**src/rtl/i2c_target_regfile.sv**
```systemverilog
// I2C target with a byte-wide register file, bus-side pointer auto-increment,
// and a local synchronous read/write port into the same registers.
module i2c_target_regfile #(
    parameter logic [6:0] TARGET_ADDR = 7'h42,
    parameter int         REG_COUNT   = 16,
    parameter int         FILTER_LEN  = 3,
    localparam int        A           = $clog2(REG_COUNT)
) (
    input  logic         io_clock,
    input  logic         io_reset,
    input  logic         io_i2c_scl_read,
    output logic         io_i2c_scl_write,
    input  logic         io_i2c_sda_read,
    output logic         io_i2c_sda_write,
    input  logic [A-1:0] io_reg_addr,
    input  logic [7:0]   io_reg_wdata,
    input  logic         io_reg_we,
    output logic [7:0]   io_reg_rdata,
    output logic         io_busy,
    output logic         io_wr_event,
    output logic [A-1:0] io_wr_index
);

    typedef enum logic [3:0] {
        IDLE, ADDR, ADDR_ACK, PTR, PTR_ACK, WRITE, WR_ACK, READ, RD_ACK, WAIT_STOP
    } state_t;

    localparam logic [2:0] FLT_LAST = 3'(FILTER_LEN - 1);

    // index 0 = SCL, index 1 = SDA
    logic [1:0] sync1, sync2, filt, filt_q;
    logic [2:0] fcnt [2];

    always_ff @(posedge io_clock or negedge io_reset) begin
        if (!io_reset) begin
            sync1   <= 2'b11;
            sync2   <= 2'b11;
            filt    <= 2'b11;
            filt_q  <= 2'b11;
            fcnt[0] <= '0;
            fcnt[1] <= '0;
        end else begin
            sync1  <= {io_i2c_sda_read, io_i2c_scl_read};
            sync2  <= sync1;
            filt_q <= filt;
            // a line only flips after FILTER_LEN consecutive differing samples
            for (int i = 0; i < 2; i++) begin
                if (sync2[i] == filt[i]) begin
                    fcnt[i] <= '0;
                end else if (fcnt[i] == FLT_LAST) begin
                    filt[i] <= sync2[i];
                    fcnt[i] <= '0;
                end else begin
                    fcnt[i] <= fcnt[i] + 3'd1;
                end
            end
        end
    end

    logic scl_rise, scl_fall, scl_high, start_c, stop_c;
    assign scl_rise = filt[0] & ~filt_q[0];
    assign scl_fall = ~filt[0] & filt_q[0];
    assign scl_high = filt[0] & filt_q[0];
    assign start_c  = scl_high & ~filt[1] & filt_q[1];
    assign stop_c   = scl_high & filt[1] & ~filt_q[1];

    state_t       state, state_nx;
    logic [7:0]   shift, shift_nx;
    logic [2:0]   cnt, cnt_nx;
    logic [A-1:0] ptr, ptr_nx;
    logic         drive, drive_nx;
    logic         busy, busy_nx;
    logic         rw, rw_nx;
    logic         acked, acked_nx;
    logic         bus_we;
    logic [7:0]   rx_byte;
    logic [7:0]   regs [REG_COUNT];

    assign rx_byte = {shift[6:0], filt[1]};

    always_comb begin
        state_nx = state;
        shift_nx = shift;
        cnt_nx   = cnt;
        ptr_nx   = ptr;
        drive_nx = drive;
        busy_nx  = busy;
        rw_nx    = rw;
        acked_nx = acked;
        bus_we   = 1'b0;
        if (stop_c) begin
            state_nx = IDLE;
            drive_nx = 1'b0;
            busy_nx  = 1'b0;
            cnt_nx   = '0;
        end else if (start_c) begin
            state_nx = ADDR;
            drive_nx = 1'b0;
            cnt_nx   = '0;
        end else begin
            case (state)
                ADDR, PTR, WRITE: begin
                    if (scl_rise) begin
                        shift_nx = rx_byte;
                        cnt_nx   = cnt + 3'd1;
                        if (cnt == 3'd7) begin
                            cnt_nx = '0;
                            if (state == ADDR) begin
                                if (rx_byte[7:1] == TARGET_ADDR) begin
                                    state_nx = ADDR_ACK;
                                    rw_nx    = rx_byte[0];
                                    busy_nx  = 1'b1;
                                end else begin
                                    state_nx = IDLE;
                                    busy_nx  = 1'b0;
                                end
                            end else if (state == PTR) begin
                                ptr_nx   = rx_byte[A-1:0];
                                state_nx = PTR_ACK;
                            end else begin
                                bus_we   = 1'b1;
                                ptr_nx   = ptr + A'(1);
                                state_nx = WR_ACK;
                            end
                        end
                    end
                end
                ADDR_ACK, PTR_ACK, WR_ACK: begin
                    // first fall pulls SDA low, second fall releases it
                    if (scl_fall) begin
                        if (!drive) begin
                            drive_nx = 1'b1;
                        end else begin
                            drive_nx = 1'b0;
                            cnt_nx   = '0;
                            if (state == ADDR_ACK && rw) begin
                                state_nx = READ;
                                shift_nx = {regs[ptr][6:0], 1'b1};
                                drive_nx = ~regs[ptr][7];
                            end else if (state == ADDR_ACK) begin
                                state_nx = PTR;
                            end else begin
                                state_nx = WRITE;
                            end
                        end
                    end
                end
                READ: begin
                    if (scl_fall) begin
                        if (cnt == 3'd7) begin
                            drive_nx = 1'b0;
                            cnt_nx   = '0;
                            acked_nx = 1'b0;
                            state_nx = RD_ACK;
                        end else begin
                            drive_nx = ~shift[7];
                            shift_nx = {shift[6:0], 1'b1};
                            cnt_nx   = cnt + 3'd1;
                        end
                    end
                end
                RD_ACK: begin
                    if (scl_rise) begin
                        if (!filt[1]) begin
                            acked_nx = 1'b1;
                            ptr_nx   = ptr + A'(1);
                        end else begin
                            state_nx = WAIT_STOP;
                        end
                    end else if (scl_fall && acked) begin
                        state_nx = READ;
                        cnt_nx   = '0;
                        shift_nx = {regs[ptr][6:0], 1'b1};
                        drive_nx = ~regs[ptr][7];
                    end
                end
                default: ;
            endcase
        end
    end

    always_ff @(posedge io_clock or negedge io_reset) begin
        if (!io_reset) begin
            state <= IDLE;
            shift <= '0;
            cnt   <= '0;
            ptr   <= '0;
            drive <= 1'b0;
            busy  <= 1'b0;
            rw    <= 1'b0;
            acked <= 1'b0;
        end else begin
            state <= state_nx;
            shift <= shift_nx;
            cnt   <= cnt_nx;
            ptr   <= ptr_nx;
            drive <= drive_nx;
            busy  <= busy_nx;
            rw    <= rw_nx;
            acked <= acked_nx;
        end
    end

    // local write is applied last so it wins a same-index collision
    always_ff @(posedge io_clock or negedge io_reset) begin
        if (!io_reset) begin
            for (int i = 0; i < REG_COUNT; i++) regs[i] <= '0;
            io_reg_rdata <= '0;
            io_wr_event  <= 1'b0;
            io_wr_index  <= '0;
        end else begin
            io_reg_rdata <= regs[io_reg_addr];
            io_wr_event  <= bus_we;
            if (bus_we) begin
                regs[ptr]   <= rx_byte;
                io_wr_index <= ptr;
            end
            if (io_reg_we) regs[io_reg_addr] <= io_reg_wdata;
        end
    end

    assign io_i2c_sda_write = drive;
    assign io_i2c_scl_write = 1'b0;
    assign io_busy          = busy;

endmodule

```
**config.mk**
```make
export PLATFORM = asap7
export DESIGN_NAME = i2c_target_regfile
export DESIGN_NICKNAME = d
export VERILOG_FILES = /design/src/rtl/i2c_target_regfile.sv
export SDC_FILE = /design/constraint.sdc
export NUM_CORES = 1
export LEC_CHECK = 0
export BUFFER_PORTS_ARGS = -buffer_cell BUFx2_ASAP7_75t_R
export CORE_MARGIN = 1
export CORE_UTILIZATION = 57
export CORNER = TC
export DETAILED_ROUTE_END_ITERATION = 6
export PLACE_DENSITY = 0.8
export SLEW_MARGIN = 20
export SYNTH_ARGS = -nofsm -noshare
export SYNTH_HDL_FRONTEND = slang
export SYNTH_SLANG_ARGS = --single-unit
```
**constraint.sdc**
```tcl
# times in ps, capacitances in fF
create_clock -name io_clock -period 330 [get_ports io_clock]
set_clock_uncertainty 15 [all_clocks]
set_input_delay 49.5 -clock io_clock [delete_from_list [all_inputs] [get_ports io_clock]]
set_output_delay 49.5 -clock io_clock [all_outputs]
set_load 3 [all_outputs]
```
**asap7_excerpts/config.mk**
```make
# Excerpt of asap7/config.mk
# The design's config.mk overrides what is set with ?=.
export DONT_USE_CELLS          = *x1p*_ASAP7* *xp*_ASAP7*
export DONT_USE_CELLS          += SDF* ICG*
export PLACE_DENSITY ?= 0.60
export MIN_ROUTING_LAYER       ?= M2
export MIN_CLK_ROUTING_LAYER   ?= M4
export MAX_ROUTING_LAYER       ?= M7
```
**asap7_excerpts/tech.lef**
```lef
# Excerpt of asap7/lef/asap7_tech_1x_201209.lef
LAYER M2
  TYPE ROUTING ;
  DIRECTION HORIZONTAL ;
  WIDTH 0.018 ;
  PITCH 0.045 0.036 ;
END M2
LAYER M3
  TYPE ROUTING ;
  DIRECTION VERTICAL ;
  PITCH 0.036 ;
  WIDTH 0.018 ;
END M3
LAYER M4
  TYPE ROUTING ;
  DIRECTION HORIZONTAL ;
  PITCH 0.048 ;
  WIDTH 0.024 ;
END M4
LAYER M5
  TYPE ROUTING ;
  DIRECTION VERTICAL ;
  PITCH 0.048 ;
  WIDTH 0.024 ;
END M5
LAYER M6
  TYPE ROUTING ;
  DIRECTION HORIZONTAL ;
  PITCH 0.064 ;
  WIDTH 0.032 ;
END M6
LAYER M7
  TYPE ROUTING ;
  DIRECTION VERTICAL ;
  PITCH 0.064 ;
  WIDTH 0.032 ;
  TYPE ROUTING ;
  DIRECTION VERTICAL ;
END M7
# Excerpt of asap7/lef/asap7sc7p5t_28_R_1x_220121a.lef
SITE asap7sc7p5t
  CLASS CORE ;
  SIZE 0.054 BY 0.270 ;
END asap7sc7p5t
```
**asap7_excerpts/setRC.tcl**
```tcl
# Excerpt of asap7/setRC.tcl
# kohm/um and fF/um, for estimates until the routed wires are extracted.
set_layer_rc -layer M2 -resistance 4.62311E-02 -capacitance 1.84542E-01
set_layer_rc -layer M3 -resistance 3.63251E-02 -capacitance 1.53955E-01
set_layer_rc -layer M4 -resistance 2.03083E-02 -capacitance 1.89434E-01
set_layer_rc -layer M5 -resistance 1.93005E-02 -capacitance 1.71593E-01
set_layer_rc -layer M6 -resistance 1.18619E-02 -capacitance 1.76146E-01
set_layer_rc -layer M7 -resistance 1.25311E-02 -capacitance 1.47030E-01
set_wire_rc -signal -resistance 3.23151E-02 -capacitance 1.73323E-01
set_wire_rc -clock -resistance 5.13971E-02 -capacitance 1.44549E-01
```
**asap7_excerpts/cells.lib**
```liberty
/* Parts of the Liberty data used for synthesis and timing (excerpt, values as in the source).
   Cells: for some kinds of gate, the type with the most instances after synthesis (run 1). Some
   cells of the worst setup path after synthesis (run 1) are included. Delay tables are given for
   some arcs of that path, cut to the rows and columns near its slews and loads. Where several
   tables fit an arc's edges, the slowest sets its delay; tables that set no delay on this path are
   left out. Further tables are examples, with their first few index points only. All files have the
   units and conditions of the first. Everything else is left out. */
/* asap7/lib/NLDM/asap7sc7p5t_AO_RVT_TT_nldm_211120.lib.gz */
library (asap7sc7p5t_AO_RVT_TT_nldm_211120) {
  delay_model : table_lookup;
  capacitive_load_unit (1,ff);
  leakage_power_unit : "1pW";
  time_unit : "1ps";
  voltage_unit : "1V";
  nom_temperature : 25;
  nom_voltage : 0.7;
  operating_conditions (PVT_0P7V_25C) {
    process : 1;
    temperature : 25;
    voltage : 0.7;
  }
  lu_table_template (delay_template_7x7_x1) {
    variable_1 : input_net_transition;
    variable_2 : total_output_net_capacitance;
  }
  cell (AO21x1_ASAP7_75t_R) {
    area : 0.08748;
    leakage_power () {
      value : 121.333;
    }
    pin (Y) {
      direction : output;
      function : "(A1 * A2) + (B)";
    }
    pin (A1) {
      direction : input;
      capacitance : 0.556025;
      rise_capacitance : 0.556025;
      fall_capacitance : 0.547479;
    }
    pin (A2) {
      direction : input;
      capacitance : 0.57002;
      rise_capacitance : 0.57002;
      fall_capacitance : 0.56961;
    }
    pin (B) {
      direction : input;
      capacitance : 0.570737;
      rise_capacitance : 0.56451;
      fall_capacitance : 0.570737;
    }
  }
  cell (AO21x2_ASAP7_75t_R) {
    area : 0.10206;
    pin (Y) {
      direction : output;
      function : "(A1 * A2) + (B)";
      timing () {
        related_pin : "B";
        timing_sense : positive_unate;
        timing_type : combinational;
        when : "(!A1 * A2)";
        cell_rise (delay_template_7x7_x1) {
          index_1 ("20, 40, 80");
          index_2 ("1.44, 2.88");
          values ( \
            "20.6927, 23.9607", \
            "25.7721, 29.0122", \
            "32.6044, 36.0854" \
          );
        }
      }
    }
    pin (A1) {
      direction : input;
      capacitance : 0.556339;
      rise_capacitance : 0.556339;
      fall_capacitance : 0.548766;
    }
    pin (A2) {
      direction : input;
      capacitance : 0.5718;
      rise_capacitance : 0.5718;
      fall_capacitance : 0.571398;
    }
    pin (B) {
      direction : input;
      capacitance : 0.572446;
      rise_capacitance : 0.565206;
      fall_capacitance : 0.572446;
    }
  }
}
/* asap7/lib/NLDM/asap7sc7p5t_INVBUF_RVT_TT_nldm_220122.lib.gz */
library (asap7sc7p5t_INVBUF_RVT_TT_nldm_211120) {
  lu_table_template (delay_template_7x7_x1) {
    variable_1 : input_net_transition;
    variable_2 : total_output_net_capacitance;
  }
  cell (BUFx6f_ASAP7_75t_R) {
    area : 0.1458;
    pin (Y) {
      direction : output;
      function : "A";
      timing () {
        related_pin : "A";
        timing_sense : positive_unate;
        timing_type : combinational;
        cell_fall (delay_template_7x7_x1) {
          index_1 ("10, 20, 40");
          index_2 ("2.88, 5.76, 11.52");
          values ( \
            "17.6858, 19.9362, 23.7036", \
            "21.2604, 23.4789, 27.2467", \
            "27.2737, 29.6023, 33.501" \
          );
        }
      }
    }
    pin (A) {
      direction : input;
      capacitance : 1.20287;
      rise_capacitance : 1.20169;
      fall_capacitance : 1.20287;
    }
  }
  cell (INVx1_ASAP7_75t_R) {
    area : 0.04374;
    leakage_power () {
      value : 51.1588;
    }
    pin (Y) {
      direction : output;
      function : "!A";
    }
    pin (A) {
      direction : input;
      capacitance : 0.619928;
      rise_capacitance : 0.619928;
      fall_capacitance : 0.619647;
    }
  }
}
/* asap7/lib/NLDM/asap7sc7p5t_OA_RVT_TT_nldm_211120.lib.gz */
library (asap7sc7p5t_OA_RVT_TT_nldm_211120) {
  lu_table_template (delay_template_7x7_x1) {
    variable_1 : input_net_transition;
    variable_2 : total_output_net_capacitance;
  }
  power_lut_template (power_template_7x7_x1) {
    variable_1 : input_transition_time;
    variable_2 : total_output_net_capacitance;
  }
  cell (OA211x2_ASAP7_75t_R) {
    area : 0.11664;
    leakage_power () {
      value : 158.446;
    }
    pin (Y) {
      direction : output;
      function : "(A1 * B * C) + (A2 * B * C)";
      internal_power () {
        related_pin : "C";
        when : "(!A1 * A2 * B)";
        rise_power (power_template_7x7_x1) {
          index_1 ("5, 10, 20");
          index_2 ("1.44, 2.88, 5.76");
          values ( \
            "0.182451, 0.188444, 0.196101", \
            "0.18054, 0.186668, 0.194851", \
            "0.179179, 0.184837, 0.192528" \
          );
        }
      }
    }
    pin (A1) {
      direction : input;
      capacitance : 0.488092;
      rise_capacitance : 0.483123;
      fall_capacitance : 0.488092;
    }
    pin (A2) {
      direction : input;
      capacitance : 0.516908;
      rise_capacitance : 0.516651;
      fall_capacitance : 0.516908;
    }
    pin (B) {
      direction : input;
      capacitance : 0.393812;
      rise_capacitance : 0.393812;
      fall_capacitance : 0.387549;
    }
    pin (C) {
      direction : input;
      capacitance : 0.404454;
      rise_capacitance : 0.404454;
      fall_capacitance : 0.395856;
    }
  }
  cell (OAI22x1_ASAP7_75t_R) {
    area : 0.1458;
    pin (Y) {
      direction : output;
      function : "(!A1 * !A2) + (!B1 * !B2)";
      timing () {
        related_pin : "B1";
        timing_sense : negative_unate;
        timing_type : combinational;
        when : "(A1 * A2 * !B2)";
        cell_rise (delay_template_7x7_x1) {
          index_1 ("10, 20, 40");
          index_2 ("0.72, 1.44");
          values ( \
            "13.4976, 16.3431", \
            "16.0716, 18.9829", \
            "20.0724, 23.5159" \
          );
        }
      }
    }
    pin (A1) {
      direction : input;
      capacitance : 1.07027;
      rise_capacitance : 1.05422;
      fall_capacitance : 1.07027;
    }
    pin (A2) {
      direction : input;
      capacitance : 1.2082;
      rise_capacitance : 1.2082;
      fall_capacitance : 1.20629;
    }
    pin (B1) {
      direction : input;
      capacitance : 0.978748;
      rise_capacitance : 0.977069;
      fall_capacitance : 0.978748;
    }
    pin (B2) {
      direction : input;
      capacitance : 1.12179;
      rise_capacitance : 1.12179;
      fall_capacitance : 1.1063;
    }
  }
}
/* asap7/lib/NLDM/asap7sc7p5t_SEQ_RVT_TT_nldm_220123.lib */
library (asap7sc7p5t_SEQ_RVT_TT_nldm_220123) {
  lu_table_template (delay_template_7x7) {
    variable_1 : input_net_transition;
    variable_2 : total_output_net_capacitance;
  }
  power_lut_template (passive_power_template_7x1) {
    variable_1 : input_transition_time;
  }
  cell (DFFASRHQNx1_ASAP7_75t_R) {
    area : 0.37908;
    leakage_power () {
      value : 288.555;
    }
    pin (QN) {
      direction : output;
      function : "IQN";
      timing () {
        related_pin : "CLK";
        timing_sense : non_unate;
        timing_type : rising_edge;
        cell_fall (delay_template_7x7) {
          index_1 ("5, 10");
          index_2 ("0.72, 1.44");
          values ( \
            "52.3163, 58.133", \
            "54.0278, 59.8579" \
          );
        }
      }
    }
    pin (CLK) {
      direction : input;
      capacitance : 0.462899;
      rise_capacitance : 0.462899;
      fall_capacitance : 0.461096;
      internal_power () {
        when : "(!D * !RESETN * !SETN * !QN)";
        rise_power (passive_power_template_7x1) {
          index_1 ("5, 10, 20");
          values ( \
            "0.267014, 0.264108, 0.259228" \
          );
        }
      }
    }
    pin (D) {
      direction : input;
      capacitance : 0.561679;
      rise_capacitance : 0.561679;
      fall_capacitance : 0.558755;
    }
    pin (RESETN) {
      direction : input;
      capacitance : 0.73979;
      rise_capacitance : 0.73979;
      fall_capacitance : 0.737324;
    }
    pin (SETN) {
      direction : input;
      capacitance : 1.07945;
      rise_capacitance : 1.07724;
      fall_capacitance : 1.07945;
    }
    ff (IQN,IQNN) {
      clear : "!SETN";
      clocked_on : "CLK";
      next_state : "!D";
      preset : "!RESETN";
    }
  }
}
/* asap7/lib/NLDM/asap7sc7p5t_SIMPLE_RVT_TT_nldm_211120.lib.gz */
library (asap7sc7p5t_SIMPLE_RVT_TT_nldm_211120) {
  lu_table_template (delay_template_7x7_x1) {
    variable_1 : input_net_transition;
    variable_2 : total_output_net_capacitance;
  }
  cell (NAND2x1_ASAP7_75t_R) {
    area : 0.08748;
    leakage_power () {
      value : 91.2355;
    }
    pin (Y) {
      direction : output;
      function : "(!A) + (!B)";
    }
    pin (A) {
      direction : input;
      capacitance : 0.990183;
      rise_capacitance : 0.990183;
      fall_capacitance : 0.953971;
    }
    pin (B) {
      direction : input;
      capacitance : 0.990331;
      rise_capacitance : 0.988843;
      fall_capacitance : 0.990331;
    }
  }
  cell (OR4x1_ASAP7_75t_R) {
    area : 0.10206;
    pin (Y) {
      direction : output;
      function : "(A) + (B) + (C) + (D)";
      timing () {
        related_pin : "D";
        timing_sense : positive_unate;
        timing_type : combinational;
        cell_fall (delay_template_7x7_x1) {
          index_1 ("10, 20");
          index_2 ("0.72, 1.44");
          values ( \
            "37.6846, 41.7428", \
            "39.549, 43.6281" \
          );
        }
      }
    }
    pin (A) {
      direction : input;
      capacitance : 0.596175;
      rise_capacitance : 0.596175;
      fall_capacitance : 0.592498;
    }
    pin (B) {
      direction : input;
      capacitance : 0.551855;
      rise_capacitance : 0.541074;
      fall_capacitance : 0.551855;
    }
    pin (C) {
      direction : input;
      capacitance : 0.547777;
      rise_capacitance : 0.537029;
      fall_capacitance : 0.547777;
    }
    pin (D) {
      direction : input;
      capacitance : 0.567232;
      rise_capacitance : 0.554792;
      fall_capacitance : 0.567232;
    }
  }
}
```
Cells and area after synthesis (run 1), for the excerpt's cell types
{"cell_type": "NAND2x1", "count": 215, "total_area_um2": 18.808}
{"cell_type": "OA211x2", "count": 185, "total_area_um2": 21.578}
{"cell_type": "DFFASRHQNx1", "count": 178, "total_area_um2": 67.476}
{"cell_type": "AO21x1", "count": 133, "total_area_um2": 11.635}
{"cell_type": "INVx1", "count": 131, "total_area_um2": 5.730}
{"cell_type": "OAI22x1", "count": 33, "total_area_um2": 4.811}
{"cell_type": "OR4x1", "count": 20, "total_area_um2": 2.041}
{"cell_type": "AO21x2", "count": 18, "total_area_um2": 1.837}
{"cell_type": "BUFx6f", "count": 15, "total_area_um2": 2.187}
{"cell_type": "other types (31)", "count": 411, "total_area_um2": 40.809}
{"cell_type": "all cells", "count": 1339, "total_area_um2": 176.914}

Slew, load and delay along the worst setup path after synthesis (run 1)
OpenSTA, ideal clock, no wires.
{"block": "synth_path_start", "path_type": "reg2reg", "launch_clk_at_ps": 0.0}
{"cell_type": "DFFASRHQNx1", "arc": "CLK -> QN", "edges": "rise -> fall", "input_slew_ps": 0.0, "output_load_fF": 1.20, "arc_delay_ps": 54.5, "t_out_ps": 54.5}
{"cell_type": "BUFx6f", "arc": "A -> Y", "edges": "fall -> fall", "input_slew_ps": 25.6, "output_load_fF": 4.86, "arc_delay_ps": 24.5, "t_out_ps": 79.0}
{"cell_type": "OR3x1", "arc": "C -> Y", "edges": "fall -> fall", "input_slew_ps": 10.6, "output_load_fF": 2.22, "arc_delay_ps": 36.0, "t_out_ps": 115.0}
{"cell_type": "OR3x2", "arc": "C -> Y", "edges": "fall -> fall", "input_slew_ps": 22.5, "output_load_fF": 4.18, "arc_delay_ps": 45.8, "t_out_ps": 160.8}
{"cell_type": "BUFx6f", "arc": "A -> Y", "edges": "fall -> fall", "input_slew_ps": 23.9, "output_load_fF": 5.79, "arc_delay_ps": 24.7, "t_out_ps": 185.6}
{"cell_type": "OR4x1", "arc": "C -> Y", "edges": "fall -> fall", "input_slew_ps": 11.6, "output_load_fF": 0.57, "arc_delay_ps": 36.5, "t_out_ps": 222.0}
{"cell_type": "OR4x1", "arc": "D -> Y", "edges": "fall -> fall", "input_slew_ps": 13.5, "output_load_fF": 1.20, "arc_delay_ps": 41.1, "t_out_ps": 263.1}
{"cell_type": "BUFx6f", "arc": "A -> Y", "edges": "fall -> fall", "input_slew_ps": 17.7, "output_load_fF": 7.83, "arc_delay_ps": 24.0, "t_out_ps": 287.1}
{"cell_type": "OAI22x1", "arc": "B1 -> Y", "edges": "fall -> rise", "input_slew_ps": 13.7, "output_load_fF": 0.57, "arc_delay_ps": 13.8, "t_out_ps": 300.9}
{"cell_type": "AO21x2", "arc": "B -> Y", "edges": "rise -> rise", "input_slew_ps": 28.1, "output_load_fF": 0.56, "arc_delay_ps": 20.8, "t_out_ps": 321.7}
{"block": "synth_path_end", "t_arrival_ps": 321.7, "required_time_ps": 296.1, "path_slack_ps": -25.6}

==> results of run 1 <==
==> cells in the mapped netlist, drive strengths merged <==
| cell | number |
|---|---|
| AND2 | 22 |
| AND3 | 35 |
| AND4 | 10 |
| AND5 | 3 |
| AO21 | 151 |
| AO221 | 38 |
| AO31 | 1 |
| AO32 | 1 |
| AOI21 | 13 |
| AOI211 | 1 |
| AOI22 | 2 |
| BUF | 119 |
| DFFASRHQN | 178 |
| INV | 133 |
| NAND2 | 217 |
| NAND3 | 3 |
| NOR2 | 47 |
| NOR3 | 2 |
| OA21 | 38 |
| OA211 | 185 |
| OA22 | 3 |
| OA33 | 16 |
| OAI21 | 8 |
| OAI22 | 33 |
| OR2 | 7 |
| OR3 | 45 |
| OR4 | 20 |
| OR5 | 2 |
| TIEHI | 1 |
| TIELO | 1 |
| XNOR2 | 2 |
| XOR2 | 2 |
==> flip-flops by register name, summed over array words and instances, names as in the netlist, 2 cells and up <==
signal	count
shift	8
filt	2
cnt	3
io_wr_index	4
io_reg_rdata	8
fcnt	6
filt_q	2
ptr	4
regs	128
state	4
sync1	2
sync2	2
==> through the flow <==
step / instance area, um^2 / utilization / TNS, ps / setup slack (ps)
final: 199 / 0.657 / -484 / -10.7
after global routing: 199 / 0.657 / -1072 / -16.8
after CTS: 198 / 0.654 / -102 / -4.76
after detailed placement: 191 / 0.631 / 0 / 1.66
after global placement: 191 / 0.631 / 0 / 3.41
after floorplan: 187 / - / -1284 / -18.8
==> worst reg2reg max path, delay by kind of cell (launching register included) <==
| family | cells | stage delay [ps] |
|---|---|---|
| simple gates | 5 | 167 |
| flops | 1 | 64 |
| buf+inv | 2 | 51 |
| compound gates | 1 | 23 |
==> cell type report <==
type	count	area, um^2	area share
Sequential cell	178	67.5	0.339
Clock inverter	8	0.948	0.00476
Clock buffer	24	4.71	0.0237
Tie cell	179	7.83	0.0393
Multi-Input combinational cell	907	94.2	0.473
Inverter	133	5.89	0.0296
Timing Repair Buffer	146	14.3	0.0718
Tap cell	128	3.73	0.0187
==> where the power goes <==
part / internal (mW) / switching (mW) / total (mW)
Sequential: 0.753 / 0.156 / 0.908
Clock: 0.305 / 0.255 / 0.561
Combinational: 0.777 / 0.880 / 1.66
Total: 1.83 / 1.29 / 3.13
==> cell families (layout without fill, tap and decap cells) <==
logic type                count (synthesis)  after routing  synth area share
buffers and inverters                   252            311            0.0891
xor gates and xnor gates                  4              4           0.00363
AOI/OAI and AO/OA                       490            490             0.314
and+or+nand+nor                         413            413             0.211
DFF                                     178            178             0.381
other                                     2            179          0.000494
==> per-layer routing <==
metal  part of all wire  GRT usage  vias to the layer above
M7                    0   0.000439                        -
M6              0.00062   0.000164                        0
M5                0.024     0.0280                        2
M4                 0.18     0.0434                      134
M3                 0.51      0.318                     1594
M2                 0.28      0.338                     7985
M1                    -          -                     5042
==> what timing repair did <==
action                                  in CTS  in global routing
pin swaps                                    1                  6
endpoints found under the hold margin       70                  1
resized for setup                            3                  8
hold buffers                                12                  1
setup buffers                                0                  4
cloned                                       1                  2
endpoints found under the setup margin      41                128
==> final timing paths <==
check,from,endpoint
max in group asynchronous,io_reset,regs[51]
worst max register to register,cnt[0],regs[60]
worst max-delay path,cnt[0],regs[60]
min in group asynchronous,io_reset,regs[71]
worst min register to register,sync1[0],sync2[0]
worst min-delay path,io_reg_wdata[3],regs[99]
==> impl_metrics.ini, run 1 <==
[routing]
firstDrtPassIters = 4
wirelength_m2_mm = 1.36
drtIter0Drc = 605
drtAntennaViolNets = 0
post_drt_wl_per_cell_um = 2.85
drc = 0
vias_per_cell = 8.67
drt-total-wl_mm = 4.86
m4_length_um = 892
via_count = 14800
m3_wirelength_mm = 2.49

[sta]
hold_viol_final = 0
slew_headroom = 0.339
fin_crit_ps = 341
tightest_slew_ps = 212
max_freq_mhz = 2940
setup_viol = 93
whs_ps = 3.69
finalCritPeriodShare = 1.03
final-max-slew-violation-count = 0
rsz0062_at_grt = true
setup_slack_ps = -10.7

[finish]
final_cell_mix = NAND2x1, OA211x2, DFFASRHQNx1, TIEHIx1, AO21x1
layout-drive-gt1-share = 0.323
n_fill_cell = 1577
antennaDiodeCount = 0
final_cells = 1703
area_growth_pct = 12.5
nNetsFinal = 1579
layout_commonest_cell = NAND2x1

[clock_network]
cts_buffers = 17
ctsRootBufferMaster = BUFx4
path_clk_slew_ps = 21
clk_latency_ps = 90
cts_tree = done
clockBufferDepth = 2
cts_htree_levels = 4
clock-sinks = 178

[power_and_ir_drop]
max-vdd-ir-drop_v = 0.00681
fin_total_pwr_mw = 3.13
p_per_area_nw_per_um2 = 15700
p_leak_nw = 145

[yosys]
ys_types = 40
yosysTopAreaCellShare = 0.381
syn-cell-area_um2 = 177
netlist_top_cells_area = DFFASRHQNx1, OA211x2, NAND2x1
syn_inst = 1339
ys_seq_area_frac = 0.381
ys_seq_elements = 178
synth_top_cell_by_area = DFFASRHQNx1
synth_warnings = 1
synth_area_per_cell_um2 = 0.132

[setup_path]
critical_path_buf_inv_count = 2
worst_path_max_delay_cell = DFFASRHQNx1
cp.depth = 8
max_stage_delay_ps = 64
crit_family = simple AND/OR/NAND/NOR gates
critPathRequiredTime_ps = 384
arrival_ps = 394
cp-start-kind = flop
cp-end-kind = flop
crit_path_frequent_cell = BUFx6f
cp_cell_sequence = OR3x1 -> OR3x2 -> BUFx6f -> OR2x2 -> OR5x1 -> BUFx6f -> NOR2x1 -> AO221x2
rrSetupSlack_ps = -11
criticalPathCategory = reg -> reg
reg2regPathDepth = 8
worstPathMaxFanout = 8

[floorplanning]
die_h_um = 19.6
pin_count = 33
core_um2 = 303
fp.dieArea_um2 = 385
initial_core_util = 0.583
fp.dieW_um = 19.6
num_rows = 64

[grt]
grt_pass1_vias = 12500
grt_overflow = 0
grt_max_degree = 86
track_usage = 0.150
grt_pass1_wl_mm = 7.08

[run_status]
status = finished, violations left
violations = negative setup slack

[min_path]
hold_class = in -> reg
hold_depth = 2

[run]
cap_violations = 0

[placement]
placedCellCount = 1651
routabilityCongestion = 0.641
numPortBuffers = 31
dp_hpwl_mm = 3.32
(Power assumes the default switching activity.)
==> inputs of run 2 (changes only) <==
--- a/config.mk
+++ b/config.mk
@@ -7,10 +7,12 @@
 export LEC_CHECK = 0
 export BUFFER_PORTS_ARGS = -buffer_cell BUFx2_ASAP7_75t_R
 export CORE_MARGIN = 1
-export CORE_UTILIZATION = 57
+export CORE_UTILIZATION = 55
 export CORNER = TC
+export CTS_CLUSTER_DIAMETER = 10
 export DETAILED_ROUTE_END_ITERATION = 6
-export PLACE_DENSITY = 0.8
+export HOLD_SLACK_MARGIN = 12.0
+export PLACE_DENSITY = 0.78
 export SLEW_MARGIN = 20
 export SYNTH_ARGS = -nofsm -noshare
 export SYNTH_HDL_FRONTEND = slang
==> run 2 against run 1 <==
The flow still finishes with violations (negative setup slack). Combinational power about the same. First-iteration DRC count is 10% higher. Wire length shrank 0.80%. Hold slack gained 16 ps. Sequential cell count is the same. Setup slack better by 5.3 ps. Fmax rose by 1.6%. Clock power shrank 9.1%. Utilization shrank 3.0 points. Sequential power is 0.4% higher. Clock-buffer cell count is 3 lower. Power fell by 1.3%. Critical path type unchanged. Highest routed layer is now M7.
==> impl_metrics.ini, run 2 (synthesis results as in run 1) <==
[floorplanning]
fp.dieW_um = 19.9
core_um2 = 319
fp.dieArea_um2 = 397
die_h_um = 19.9
pin_count = 33
num_rows = 66
initial_core_util = 0.555

[setup_path]
critPathRequiredTime_ps = 383
worstPathMaxFanout = 8
criticalPathCategory = reg -> reg
cp-start-kind = flop
arrival_ps = 388
cp-end-kind = flop

[finish]
top_register = regs
nNetsFinal = 1597
final_cells = 1725
fin_area_um2 = 200
final_cell_mix = NAND2x1, OA211x2, DFFASRHQNx1, TIEHIx1, AO21x1
reg_top3 = regs: 128 flops, io_reg_rdata: 8 flops, shift: 8 flops
largest_reg_flops = 128
layout-drive-gt1-share = 0.329
utilization = 0.627
area_growth_pct = 12.8
layout_commonest_cell = NAND2x1
n_fill_cell = 1634
antennaDiodeCount = 0

[routing]
drtIter0Drc = 667
post_drt_wl_per_cell_um = 2.79
vias_per_cell = 8.54
drtAntennaViolNets = 0
drt-total-wl_mm = 4.82
firstDrtPassIters = 4
m3_wirelength_mm = 2.43
m4_length_um = 825
drc = 0
via_count = 14700
wirelength_m2_mm = 1.35

[run]
cap_violations = 0

[sta]
setup_slack_ps = -5.43
hold_viol_final = 0
tightest_slew_ps = 163
finalCritPeriodShare = 1.02
fin_crit_ps = 335
final-max-slew-violation-count = 0
slew_headroom = 0.490
max_freq_mhz = 2980
final.setup.tns_ps = -74.6
rsz0062_at_grt = true
whs_ps = 19.5
setup_viol = 29

[clock_network]
clock-sinks = 178
cts_htree_levels = 4
clockBufferDepth = 2
ctsRootBufferMaster = BUFx4
clk_latency_ps = 89
path_clk_slew_ps = 20
cts_tree = done
cts_buffers = 17

[grt]
grt_overflow = 0
grt_max_degree = 56
track_usage = 0.148
grt_pass1_vias = 12600
grt_pass1_wl_mm = 7.10

[min_path]
hold_class = in -> reg

[run_status]
status = finished, violations left
violations = negative setup slack

[placement]
routabilityCongestion = 0.639
numPortBuffers = 31
placedCellCount = 1658
dp_slack_ps = -6.47
placed_area_um2 = 192
dp_hpwl_mm = 3.38

[power_and_ir_drop]
p_per_area_nw_per_um2 = 15500
p_leak_nw = 144
max-vdd-ir-drop_v = 0.00581
fin_total_pwr_mw = 3.09
## run 2: cell types whose count changed in the layout (fill, tap and decap cells not counted), moves of 3 or more
cell    before  now
INVx4        1    4
NOR2x2       6    2
BUFx10      21   18
BUFx2       46   57
NOR2x1      41   45
BUFx6f      29   32
BUFx3       68   71
## run 2: worst paths after layout
path	from	endpoint	slack, ps	depth (start not counted)
setup / recovery	cnt[0]	regs[25]	-5	7
hold / removal	io_reg_wdata[1]	regs[113]	20	3
setup reg to reg	cnt[0]	regs[25]	-5	7
hold reg to reg	sync1[1]	sync2[1]	27	1
max in group asynchronous	io_reset	regs[106]	138	7
min in group asynchronous	io_reset	regs[11]	27	6
## run 2: timing repair
action                     in CTS  in global routing
setup endpoints to repair      98                128
gates resized for setup         2                 13
hold endpoints to repair      314                  1
cloned                          2                  1
setup buffers                   0                  7
hold buffers                   24                  1
pin swaps                       2                  9
## run 2: per-layer routing
layer / GRT usage / part of all wire / vias to the layer above
M1: - / - / 5084
M2: 0.325 / 0.28 / 7951
M3: 0.310 / 0.50 / 1523
M4: 0.0441 / 0.17 / 169
M5: 0.0413 / 0.043 / 4
M6: 0 / 0 / 2
M7: 0.00231 / 0.0017 / -
## run 2: critical path, cell delays in order (launching register included)
cell and delay (ps):
DFFASRHQNx1 63, OR3x2 47, OR3x2 47, OR4x1 39
OR4x1 37, BUFx6f 25, OAI22x1 16, AO21x2 22
## run 2: where the power goes
group / switching [mW] / internal, mW / total (mW)
clock network: 0.254 / 0.257 / 0.510
logic: 0.875 / 0.788 / 1.66
registers: 0.159 / 0.753 / 0.912
total: 1.29 / 1.80 / 3.09
## run 2: layout make-up
| cell class | count | area, um^2 | share of cell area |
|---|---|---|---|
| Clock buffer | 21 | 3.89 | 0.0195 |
| Tap cell | 132 | 3.85 | 0.0193 |
| Tie cell | 179 | 7.83 | 0.0392 |
| Timing Repair Buffer | 161 | 15.3 | 0.0768 |
| Clock inverter | 11 | 0.962 | 0.00482 |
| Multi-Input combinational cell | 910 | 94.3 | 0.473 |
| Sequential cell | 178 | 67.5 | 0.338 |
| Inverter | 133 | 5.92 | 0.0297 |
